## config.mk

```make
export PLATFORM = ihp-sg13g2
export DESIGN_NAME = priority_fifo_ingress
export DESIGN_NICKNAME = d
export VERILOG_FILES = /design/src/rtl/priority_fifo_pkg.sv /design/src/rtl/ingress_skid2.sv /design/src/rtl/priority_fifo_ingress.sv
export SDC_FILE = /design/constraint.sdc
export NUM_CORES = 1
export LEC_CHECK = 0
export ABC_AREA = 1
export ABC_CLOCK_PERIOD_IN_PS = 1600
export BUFFER_PORTS_ARGS = -buffer_cell sg13g2_buf_2
export CELL_PAD_IN_SITES_DETAIL_PLACEMENT = 0
export CELL_PAD_IN_SITES_GLOBAL_PLACEMENT = 1
export CORE_MARGIN = 22
export CORE_UTILIZATION = 43
export CTS_BUF_LIST = sg13g2_buf_8
export DETAILED_ROUTE_END_ITERATION = 6
export PLACE_DENSITY = 0.9
export SLEW_MARGIN = 10
export SYNTH_ARGS = -nofsm -noshare
export SYNTH_HDL_FRONTEND = slang
export SYNTH_HIERARCHICAL = 1
export SYNTH_SLANG_ARGS = --single-unit
```

## constraint.sdc

```tcl
create_clock -name clk -period 1.6 [get_ports clk]
set_input_delay 0.32 -clock clk [delete_from_list [all_inputs] [get_ports clk]]
set_output_delay 0.32 -clock clk [all_outputs]
set_load 0.1 [all_outputs]
```

## src/rtl/priority_fifo_pkg.sv

```systemverilog
// Shared definitions for the priority_fifo ingress path: default payload width,
// priority encoding on the FIFO write port, arbiter states, saturating counter helper.
// Pure declarations, no logic; no latency or backpressure of its own.
package priority_fifo_pkg;

   localparam int DEFAULT_DATA_W = 8;

   // Encoding of priority_in on the FIFO write port
   localparam logic PRIO_LO = 1'b0;
   localparam logic PRIO_HI = 1'b1;

   typedef enum logic {
      HI_PREF  = 1'b0,
      LO_FORCE = 1'b1
   } arb_state_t;

   function automatic logic [15:0] sat_inc16(input logic [15:0] v);
      return (v == 16'hFFFF) ? v : v + 16'd1;
   endfunction

endpackage

```

## src/rtl/ingress_skid2.sv

```systemverilog
// 2-entry valid/ready FIFO skid buffer for one producer channel.
// Latency: a word accepted on edge N is visible at out_data from edge N (head) onward.
// Backpressure: in_ready depends only on registered occupancy (low when 2 entries held).
//
// Ports:
//   clk, reset        clock, asynchronous active-low reset
//   in_valid/in_data  producer side; transfer on in_valid & in_ready
//   in_ready          occupancy < 2
//   out_valid         buffer non-empty
//   out_data          head-of-line word
//   pop               consumer removes the head word (ignored when empty)
module ingress_skid2
   import priority_fifo_pkg::*;
#(
   parameter int DATA_W = DEFAULT_DATA_W
) (
   input  logic              clk,
   input  logic              reset,
   input  logic              in_valid,
   input  logic [DATA_W-1:0] in_data,
   output logic              in_ready,
   output logic              out_valid,
   output logic [DATA_W-1:0] out_data,
   input  logic              pop
);

   logic [DATA_W-1:0] mem [2];
   logic              wr_ptr;
   logic              rd_ptr;
   logic [1:0]        count;
   logic              push;
   logic              do_pop;

   assign in_ready  = (count != 2'd2);
   assign out_valid = (count != 2'd0);
   assign out_data  = mem[rd_ptr];

   assign push   = in_valid & in_ready;
   assign do_pop = pop & out_valid;

   always_ff @(posedge clk or negedge reset) begin
      if (!reset) begin
         wr_ptr <= 1'b0;
         rd_ptr <= 1'b0;
         count  <= 2'd0;
         for (int i = 0; i < 2; i++) begin
            mem[i] <= '0;
         end
      end else begin
         if (push) begin
            mem[wr_ptr] <= in_data;
            wr_ptr      <= ~wr_ptr;
         end
         if (do_pop) begin
            rd_ptr <= ~rd_ptr;
         end
         // push and pop together leave occupancy unchanged
         case ({push, do_pop})
            2'b10:   count <= count + 2'd1;
            2'b01:   count <= count - 2'd1;
            default: count <= count;
         endcase
      end
   end

endmodule

```

## src/rtl/priority_fifo_ingress.sv

```systemverilog
// Merges a high- and a low-priority valid/ready stream into the priority_fifo write port.
// Latency: accepted at edge N, loaded to the output register at N+1, write_en during cycle N+1.
// Backpressure: fifo_full holds the output register; skid buffers fill, then x_ready drops.
//
// Ports:
//   clk, reset                 clock, asynchronous active-low reset
//   hi_valid/hi_data/hi_ready  high-priority producer handshake
//   lo_valid/lo_data/lo_ready  low-priority producer handshake
//   fifo_full                  FIFO full flag
//   fifo_write_en/fifo_data/fifo_priority  FIFO write port (priority 1 = high)
//   hi_grants/lo_grants        saturating counts of words written per priority
module priority_fifo_ingress
   import priority_fifo_pkg::*;
#(
   parameter int DATA_W       = DEFAULT_DATA_W,
   parameter int HI_BURST_MAX = 4
) (
   input  logic              clk,
   input  logic              reset,
   input  logic              hi_valid,
   input  logic [DATA_W-1:0] hi_data,
   output logic              hi_ready,
   input  logic              lo_valid,
   input  logic [DATA_W-1:0] lo_data,
   output logic              lo_ready,
   input  logic              fifo_full,
   output logic              fifo_write_en,
   output logic [DATA_W-1:0] fifo_data,
   output logic              fifo_priority,
   output logic [15:0]       hi_grants,
   output logic [15:0]       lo_grants
);

   localparam logic [3:0] BURST_LIMIT = 4'(HI_BURST_MAX);

   logic              hi_buf_vld;
   logic [DATA_W-1:0] hi_buf_dat;
   logic              lo_buf_vld;
   logic [DATA_W-1:0] lo_buf_dat;
   logic              pop_hi;
   logic              pop_lo;

   logic              grant_hi;
   logic              load;
   arb_state_t        state_q;
   arb_state_t        state_d;
   logic [3:0]        burst_q;
   logic [3:0]        burst_d;
   logic [3:0]        burst_inc;

   logic              out_vld_q;
   logic [DATA_W-1:0] out_dat_q;
   logic              out_prio_q;
   logic [15:0]       hi_grants_q;
   logic [15:0]       lo_grants_q;

   ingress_skid2 #(.DATA_W(DATA_W)) u_hi_skid (
      .clk       (clk),
      .reset     (reset),
      .in_valid  (hi_valid),
      .in_data   (hi_data),
      .in_ready  (hi_ready),
      .out_valid (hi_buf_vld),
      .out_data  (hi_buf_dat),
      .pop       (pop_hi)
   );

   ingress_skid2 #(.DATA_W(DATA_W)) u_lo_skid (
      .clk       (clk),
      .reset     (reset),
      .in_valid  (lo_valid),
      .in_data   (lo_data),
      .in_ready  (lo_ready),
      .out_valid (lo_buf_vld),
      .out_data  (lo_buf_dat),
      .pop       (pop_lo)
   );

   // Only combinational input-to-output path in the block
   assign fifo_write_en = out_vld_q & ~fifo_full;
   assign fifo_data     = out_dat_q;
   assign fifo_priority = out_prio_q;
   assign hi_grants     = hi_grants_q;
   assign lo_grants     = lo_grants_q;

   // Output register takes a new word when it is empty or being drained this cycle
   assign load   = (~out_vld_q | fifo_write_en) & (hi_buf_vld | lo_buf_vld);
   assign pop_hi = load & grant_hi;
   assign pop_lo = load & ~grant_hi;

   assign burst_inc = burst_q + 4'd1;

   always_comb begin
      grant_hi = 1'b0;
      if (state_q == HI_PREF) begin
         grant_hi = hi_buf_vld;
      end else begin
         grant_hi = ~lo_buf_vld;
      end
   end

   // Burst counter tracks high grants made while a low word sits waiting.
   // The switch to LO_FORCE uses the incremented value so that the low word
   // is served right after exactly HI_BURST_MAX high grants.
   always_comb begin
      state_d = state_q;
      burst_d = burst_q;
      if (!lo_buf_vld) begin
         burst_d = '0;
      end
      if (load) begin
         if (state_q == LO_FORCE) begin
            state_d = HI_PREF;
            burst_d = '0;
         end else if (grant_hi) begin
            if (lo_buf_vld) begin
               burst_d = burst_inc;
               if (burst_inc == BURST_LIMIT) begin
                  state_d = LO_FORCE;
               end
            end
         end else begin
            burst_d = '0;
         end
      end
   end

   always_ff @(posedge clk or negedge reset) begin
      if (!reset) begin
         state_q <= HI_PREF;
         burst_q <= '0;
      end else begin
         state_q <= state_d;
         burst_q <= burst_d;
      end
   end

   always_ff @(posedge clk or negedge reset) begin
      if (!reset) begin
         out_vld_q  <= 1'b0;
         out_dat_q  <= '0;
         out_prio_q <= PRIO_LO;
      end else if (load) begin
         out_vld_q  <= 1'b1;
         out_dat_q  <= grant_hi ? hi_buf_dat : lo_buf_dat;
         out_prio_q <= grant_hi ? PRIO_HI : PRIO_LO;
      end else if (fifo_write_en) begin
         out_vld_q  <= 1'b0;
      end
   end

   always_ff @(posedge clk or negedge reset) begin
      if (!reset) begin
         hi_grants_q <= '0;
         lo_grants_q <= '0;
      end else if (fifo_write_en) begin
         if (out_prio_q == PRIO_HI) begin
            hi_grants_q <= sat_inc16(hi_grants_q);
         end else begin
            lo_grants_q <= sat_inc16(lo_grants_q);
         end
      end
   end

endmodule

```

### Yosys cells after proc, flatten, opt, wreduce, memory -nomap -nowiden

Cells that the tools add are included.

| operators by class | value |
|---|---|
| equality and inequality tests | 9 |
| multiplexer cells | 28 |
| reduce and logical (&&, ||, !) cells | 9 |
| bitwise logic cells | 25 |
| $lt $le $gt $ge | 6 |
| $add $sub $neg | 7 |

Operator list:

| cell | count |
|---|---|
| 8-bit two-way mux | 9 |
| 16-bit by 1-bit adder with 16-bit output, second input constant | 2 |
| 16-bit bitwise mux | 2 |
| 16-bit == test, second input constant | 2 |
| 4-bit two-way mux | 5 |
| 8-bit demux with 1-bit select | 2 |
| 1-bit inverter | 11 |
| 2-bit nonzero test | 5 |
| 1-bit AND | 8 |
| 2-bit >= comparator, second input constant | 4 |
| 1-bit two-way mux | 8 |
| 1-bit inverter with 2-bit output | 4 |
| 2-bit case mux with 2 select lines | 2 |
| 3-bit AND reduction | 2 |
| 2-bit by 1-bit adder with 2-bit output, second input constant | 2 |
| 4-bit by 1-bit adder with 4-bit output, second input constant | 1 |
| 2-bit by 1-bit == test with 1-bit output, second input constant | 2 |
| 2-bit == test, second input constant | 2 |
| 4-bit by 3-bit == test with 1-bit output, second input constant | 1 |
| 2-bit by 1-bit < comparator with 1-bit output, second input constant | 2 |
| 2-bit != test, second input constant | 2 |
| 2-bit by 1-bit subtractor with 2-bit output, second input constant | 2 |
| 1-bit logical AND | 2 |
| 1-bit bitwise OR | 2 |

| word-level totals | value |
|---|---|
| output and inout port bits | 44 |
| word-level logic and storage cells | 101 |
| register bits | 87 |
| input bits | 21 |

### Depth between registers and ports, before layout

| logic depth | value |
|---|---|
| word-level depth | 8 |
| depth in mapped cells | 12 |
| depth with buffers taken out | 11 |

### Cells and area by module

Netlist, hierarchy kept.

By module, submodules not included:

| module | instances | cells each | sequential area each (µm²) | area an instance (µm²) |
|---|---|---|---|---|
| priority_fifo_ingress | 1 | 277 | 2302.5 | 4334.5 |
| ingress_skid2 | 2 | 103 | 979.8 | 1879.7 |

### Least setup slack after synthesis

OpenSTA, ideal clock, no wires.

| timing path | value |
|---|---|
| path type | reg2reg |
| start point | register lo_grants_q[0] (netlist: lo_grants[0]) |
| end point | register lo_grants_q[4] (netlist: lo_grants[4]) |
| setup slack | -387 ps |
| setup time | 119 ps |
| buffers on the path | 2 |
| data required time | 1481 ps |
| clock period less this slack | 1987 ps |
| arrival time | 1868 ps |
| stages on the path, launching flop included | 13 |
| path through | dfrbpq_1 -> nand2_2 -> nor3_2 -> nand4_1 -> nor3_2 -> nand4_1 -> nor2b_2 -> nand3_1 -> buf_4 -> nand2_2 -> buf_8 -> nand2_1 -> nand2_1 |

| between the ends | value |
|---|---|
| cells in the longest elaborated chain, start to end | 3 |
| elaborated cells on any way between the ends | 4 |
| classes of those cells | add/sub: 1; eq/ne: 1; bitwise: 1; reduce/logical: 1 |

RTL lines:

| what | RTL line | source |
|---|---|---|
| from (decl) | priority_fifo_ingress.sv:55 | `logic [15:0] lo_grants_q;` |
| from (signal assigned) | priority_fifo_ingress.sv:160 | `lo_grants_q <= sat_inc16(lo_grants_q);` |
| parallel branches: the longest is 3 deep, another holds 16-bit by 1-bit adder with 16-bit output | - |  |

Parallel ways; which one is timed is not known.
A chain may end at the register's enable or synchronous reset.

### Final worst setup path

| timing path | value |
|---|---|
| start point | register lo_grants_q[0] (netlist: lo_grants[0]) |
| end point | register lo_grants_q[13] (netlist: lo_grants[13]) |

Same word-level chain as after synthesis.

==> results_dict.tcl <==
set metrics [dict create \
    status "finished, violations left" \
    violated_checks "max-fanout violations" \
    post-route-drc-count 0 \
    timing.rr.end "lo_grants[13]$_DFFE_PN0P_" \
    maxClockFrequency_mhz 654 \
    r2r-start "lo_grants[0]$_DFFE_PN0P_" \
    metal4_wirelength_um 306 \
    numPortBuffers 64 \
    min_period_over_period_pct 95.6 \
    metal3_wirelength_um 6510 \
    clock_transition_time_at_the_flip_flop_clock_pins_of_the_worst_setup_and_hold_paths_ns 0.03 \
    wire_length_of_the_first_global_routing_pass_um 23300 \
    antenna_left 0 \
    finalCoreUtilization_pct 51.0 \
    final_cell_mix "135 x sg13g2_nand2_1, 77 x sg13g2_dfrbpq_1, 69 x sg13g2_buf_2" \
    synth_area_um2 8090 \
    grt_max_degree 17 \
    min_delay_path_depth 3 \
    final.setup.tns_ns 0 \
    gp_congestion 0.527 \
    h-tree-depth 4 \
    fp.dieArea_um2 32800 \
    totalWireLength_um 14500 \
    worstRegToRegCells 12 \
    worst_skew_pair.late_latency_ns 0.23 \
    worst_hold_path_type "in -> reg" \
    fanout_violations 1 \
    timing.setup.critical_path_class "reg -> reg" \
    fin_skew_ns 0.0115 \
    vdd.ir_drop.worst_mv 9.15 \
    timing.critical_path.from_type "register" \
    ratio_of_cells_with_drive_above_1_in_the_final_layout_pct 21.1 \
    dieHeight_um 181 \
    std_cell_rows 36 \
    hold_buffer_count_at_cts 0 \
    seq_area_frac_synth_pct 52.7 \
    ys_warn_count 5 \
    cp_data_required_time_ns 1.71 \
    cap_viol_max_count 0 \
    initial_utilization_pct 43.5 \
    globalRoute.totalOverflow 0 \
    finish.net_count 643 \
    max_slew_vio_count 0 \
    path_max_fanout 5 \
    detailroute.via_count 3662 \
    die_w_um 181 \
    worst_hold_startpoint "lo_data[6]" \
    relSlewSlack_pct 85.3 \
    cts_tree "done" \
    postSynthCellCount 483 \
    tapCellCount 0 \
    power.density_cell_area_nw_per_um2 873 \
    route.detailed.wl_per_inst_um 22.9 \
    worstPathArrival_ns 1.64 \
    ys_ff_latch 87 \
    detailed_place_hpwl_um 10900 \
    top_signal_layer_used "Metal4" \
    cts_made_buffers 17 \
    setup_violation_total_in_the_final_timing_report 0 \
    cts_root_buf "sg13g2_buf_8" \
    synth_area_per_cell_um2 16.8 \
    routed_vias_inst 5.77 \
    drt_first_iter_violations 133 \
    final.min_clock_period_ns 1.53 \
    layout.filler_cells 1069 \
    core-area_um2 18600 \
    cts.sink_count 87 \
    finalPower_mw 8.29 \
    ys_types 26 \
    end_kind "register" \
    setup_repair_after_global_routing_missed_its_margin "yes" \
    boundaryPins 65 \
    antenna_found_initial 0 \
    layout-area-overhead-vs-synth_pct 17.3 \
    metal2Wirelength_um 7710 \
    initial_drt_pass_iterations 4 \
    net_count_after_synthesis 504 \
    worst_slew_pin_slew_ns 0.368 \
    whs_ns 0.276 \
    timing.final.hold_violations 0 \
    ys.flop_type "sg13g2_dfrbpq_1" \
    global_route.usage.total_pct 6.02 \
    buffer_depth_of_the_longest_clock_path 2 \
    via_count_of_the_first_global_routing_pass 3765 \
    timing.hold.worst_endpoint "u_lo_skid/mem[6]$_DFFE_PN0P_" \
    insertedDiodeCount 0 \
    static-leakage-power_nw 622 \
    layout_commonest_cell "sg13g2_nand2_1" \
    worst-r2r-setup-slack_ns 0.07 \
]
==> cell type report <==
class,count,area [um^2],share of cell area (%)
Clock inverter,15,81.6,0.860
Multi-Input combinational cell,338,3230,34.0
Timing Repair Buffer,144,1300,13.6
Sequential cell,87,4280,45.1
Inverter,34,203,2.14
Clock buffer,17,401,4.22
==> per-layer routing <==
metal,up-vias,track usage (%)
Metal1,1955,-
Metal2,1641,15.0
Metal3,66,9.67
Metal4,0,0.0410
Metal5,-,0
==> cell families after synthesis <==
kind of cell    count (synthesis)  synth area share, %
compound gates                 44                 5.00
flops                          87                 52.7
simple gates                  254                 26.4
mux                            16                 3.59
xor+xnor                       24                 4.30
buf+inv                        58                 8.03
==> cells in the mapped netlist, types with 9 or more instances <==
cell / instances / area share, %
sg13g2_nor2_1: 12 / 1.1
sg13g2_nand4_1: 35 / 4.7
sg13g2_o21ai_1: 28 / 3.1
sg13g2_a21oi_1: 13 / 1.5
sg13g2_inv_1: 29 / 2.0
sg13g2_nand2_1: 144 / 13
sg13g2_mux2_1: 16 / 3.6
sg13g2_dfrbpq_1: 87 / 53
sg13g2_xnor2_1: 18 / 3.2
sg13g2_nor2b_1: 10 / 1.1
sg13g2_nand3_1: 33 / 3.7
sg13g2_buf_8: 9 / 2.6
==> per-stage QoR <==
step | worst slack [ns] | cells | area [um^2]
floorplan | -0.198 | 483 | 8160
global placement | 0.0952 | 580 | 8750
detailed placement | 0.0231 | 580 | 8750
CTS | 0.00506 | 612 | 9240
global route | -0.0539 | 635 | 9490
finish | 0.0709 | 635 | 9490
==> what timing repair did <==
action / in CTS / in global routing
endpoints found under the setup margin: 0 / 29
endpoints found under the hold margin: 0 / 0
setup buffers: 0 / 23
resized for setup: 0 / 13
==> registers in the layout, indices dropped and copies added (netlist names), 2 cells and up <==
| signal | flops |
|---|---|
| u_lo_skid/mem | 16 |
| u_lo_skid/count | 2 |
| burst_q | 4 |
| u_hi_skid/mem | 16 |
| fifo_data | 8 |
| hi_grants | 16 |
| u_hi_skid/count | 2 |
| lo_grants | 16 |
==> worst max-delay path: stages (launching register included) <==
cell,delay (ns)
sg13g2_dfrbpq_2,0.20
sg13g2_nand2_2,0.07
sg13g2_nor3_2,0.11
sg13g2_nand4_1,0.15
sg13g2_nor3_2,0.15
sg13g2_nand4_1,0.17
sg13g2_nor2b_2,0.10
sg13g2_nand3_1,0.14
sg13g2_buf_4,0.13
sg13g2_buf_8,0.08
sg13g2_nand2_1,0.03
sg13g2_nand2_1,0.05
sg13g2_nand2_1,0.03
==> where the power goes <==
part / internal (mW) / total, mW / switching, mW
clock: 0.802 / 1.39 / 0.585
combinational: 0.883 / 2.63 / 1.74
sequential: 3.95 / 4.28 / 0.325
total: 5.64 / 8.29 / 2.65
==> how the worst max path moves through the flow <==
stage / startpoint / to / slack (ns) / depth (start not counted)
floorplan: lo_grants[1]$_DFFE_PN0P_ / lo_grants[4]$_DFFE_PN0P_ / -0.20 / 12
global placement: hi_grants[0]$_DFFE_PN0P_ / hi_grants[1]$_DFFE_PN0P_ / 0.1 / 12
detailed placement: lo_grants[0]$_DFFE_PN0P_ / lo_grants[3]$_DFFE_PN0P_ / 0.02 / 11
CTS: lo_grants[0]$_DFFE_PN0P_ / lo_grants[3]$_DFFE_PN0P_ / 0.005 / 11
global route: hi_grants[1]$_DFFE_PN0P_ / hi_grants[2]$_DFFE_PN0P_ / -0.05 / 12
finish: lo_grants[0]$_DFFE_PN0P_ / lo_grants[13]$_DFFE_PN0P_ / 0.07 / 12
(Power assumes the default switching activity.)
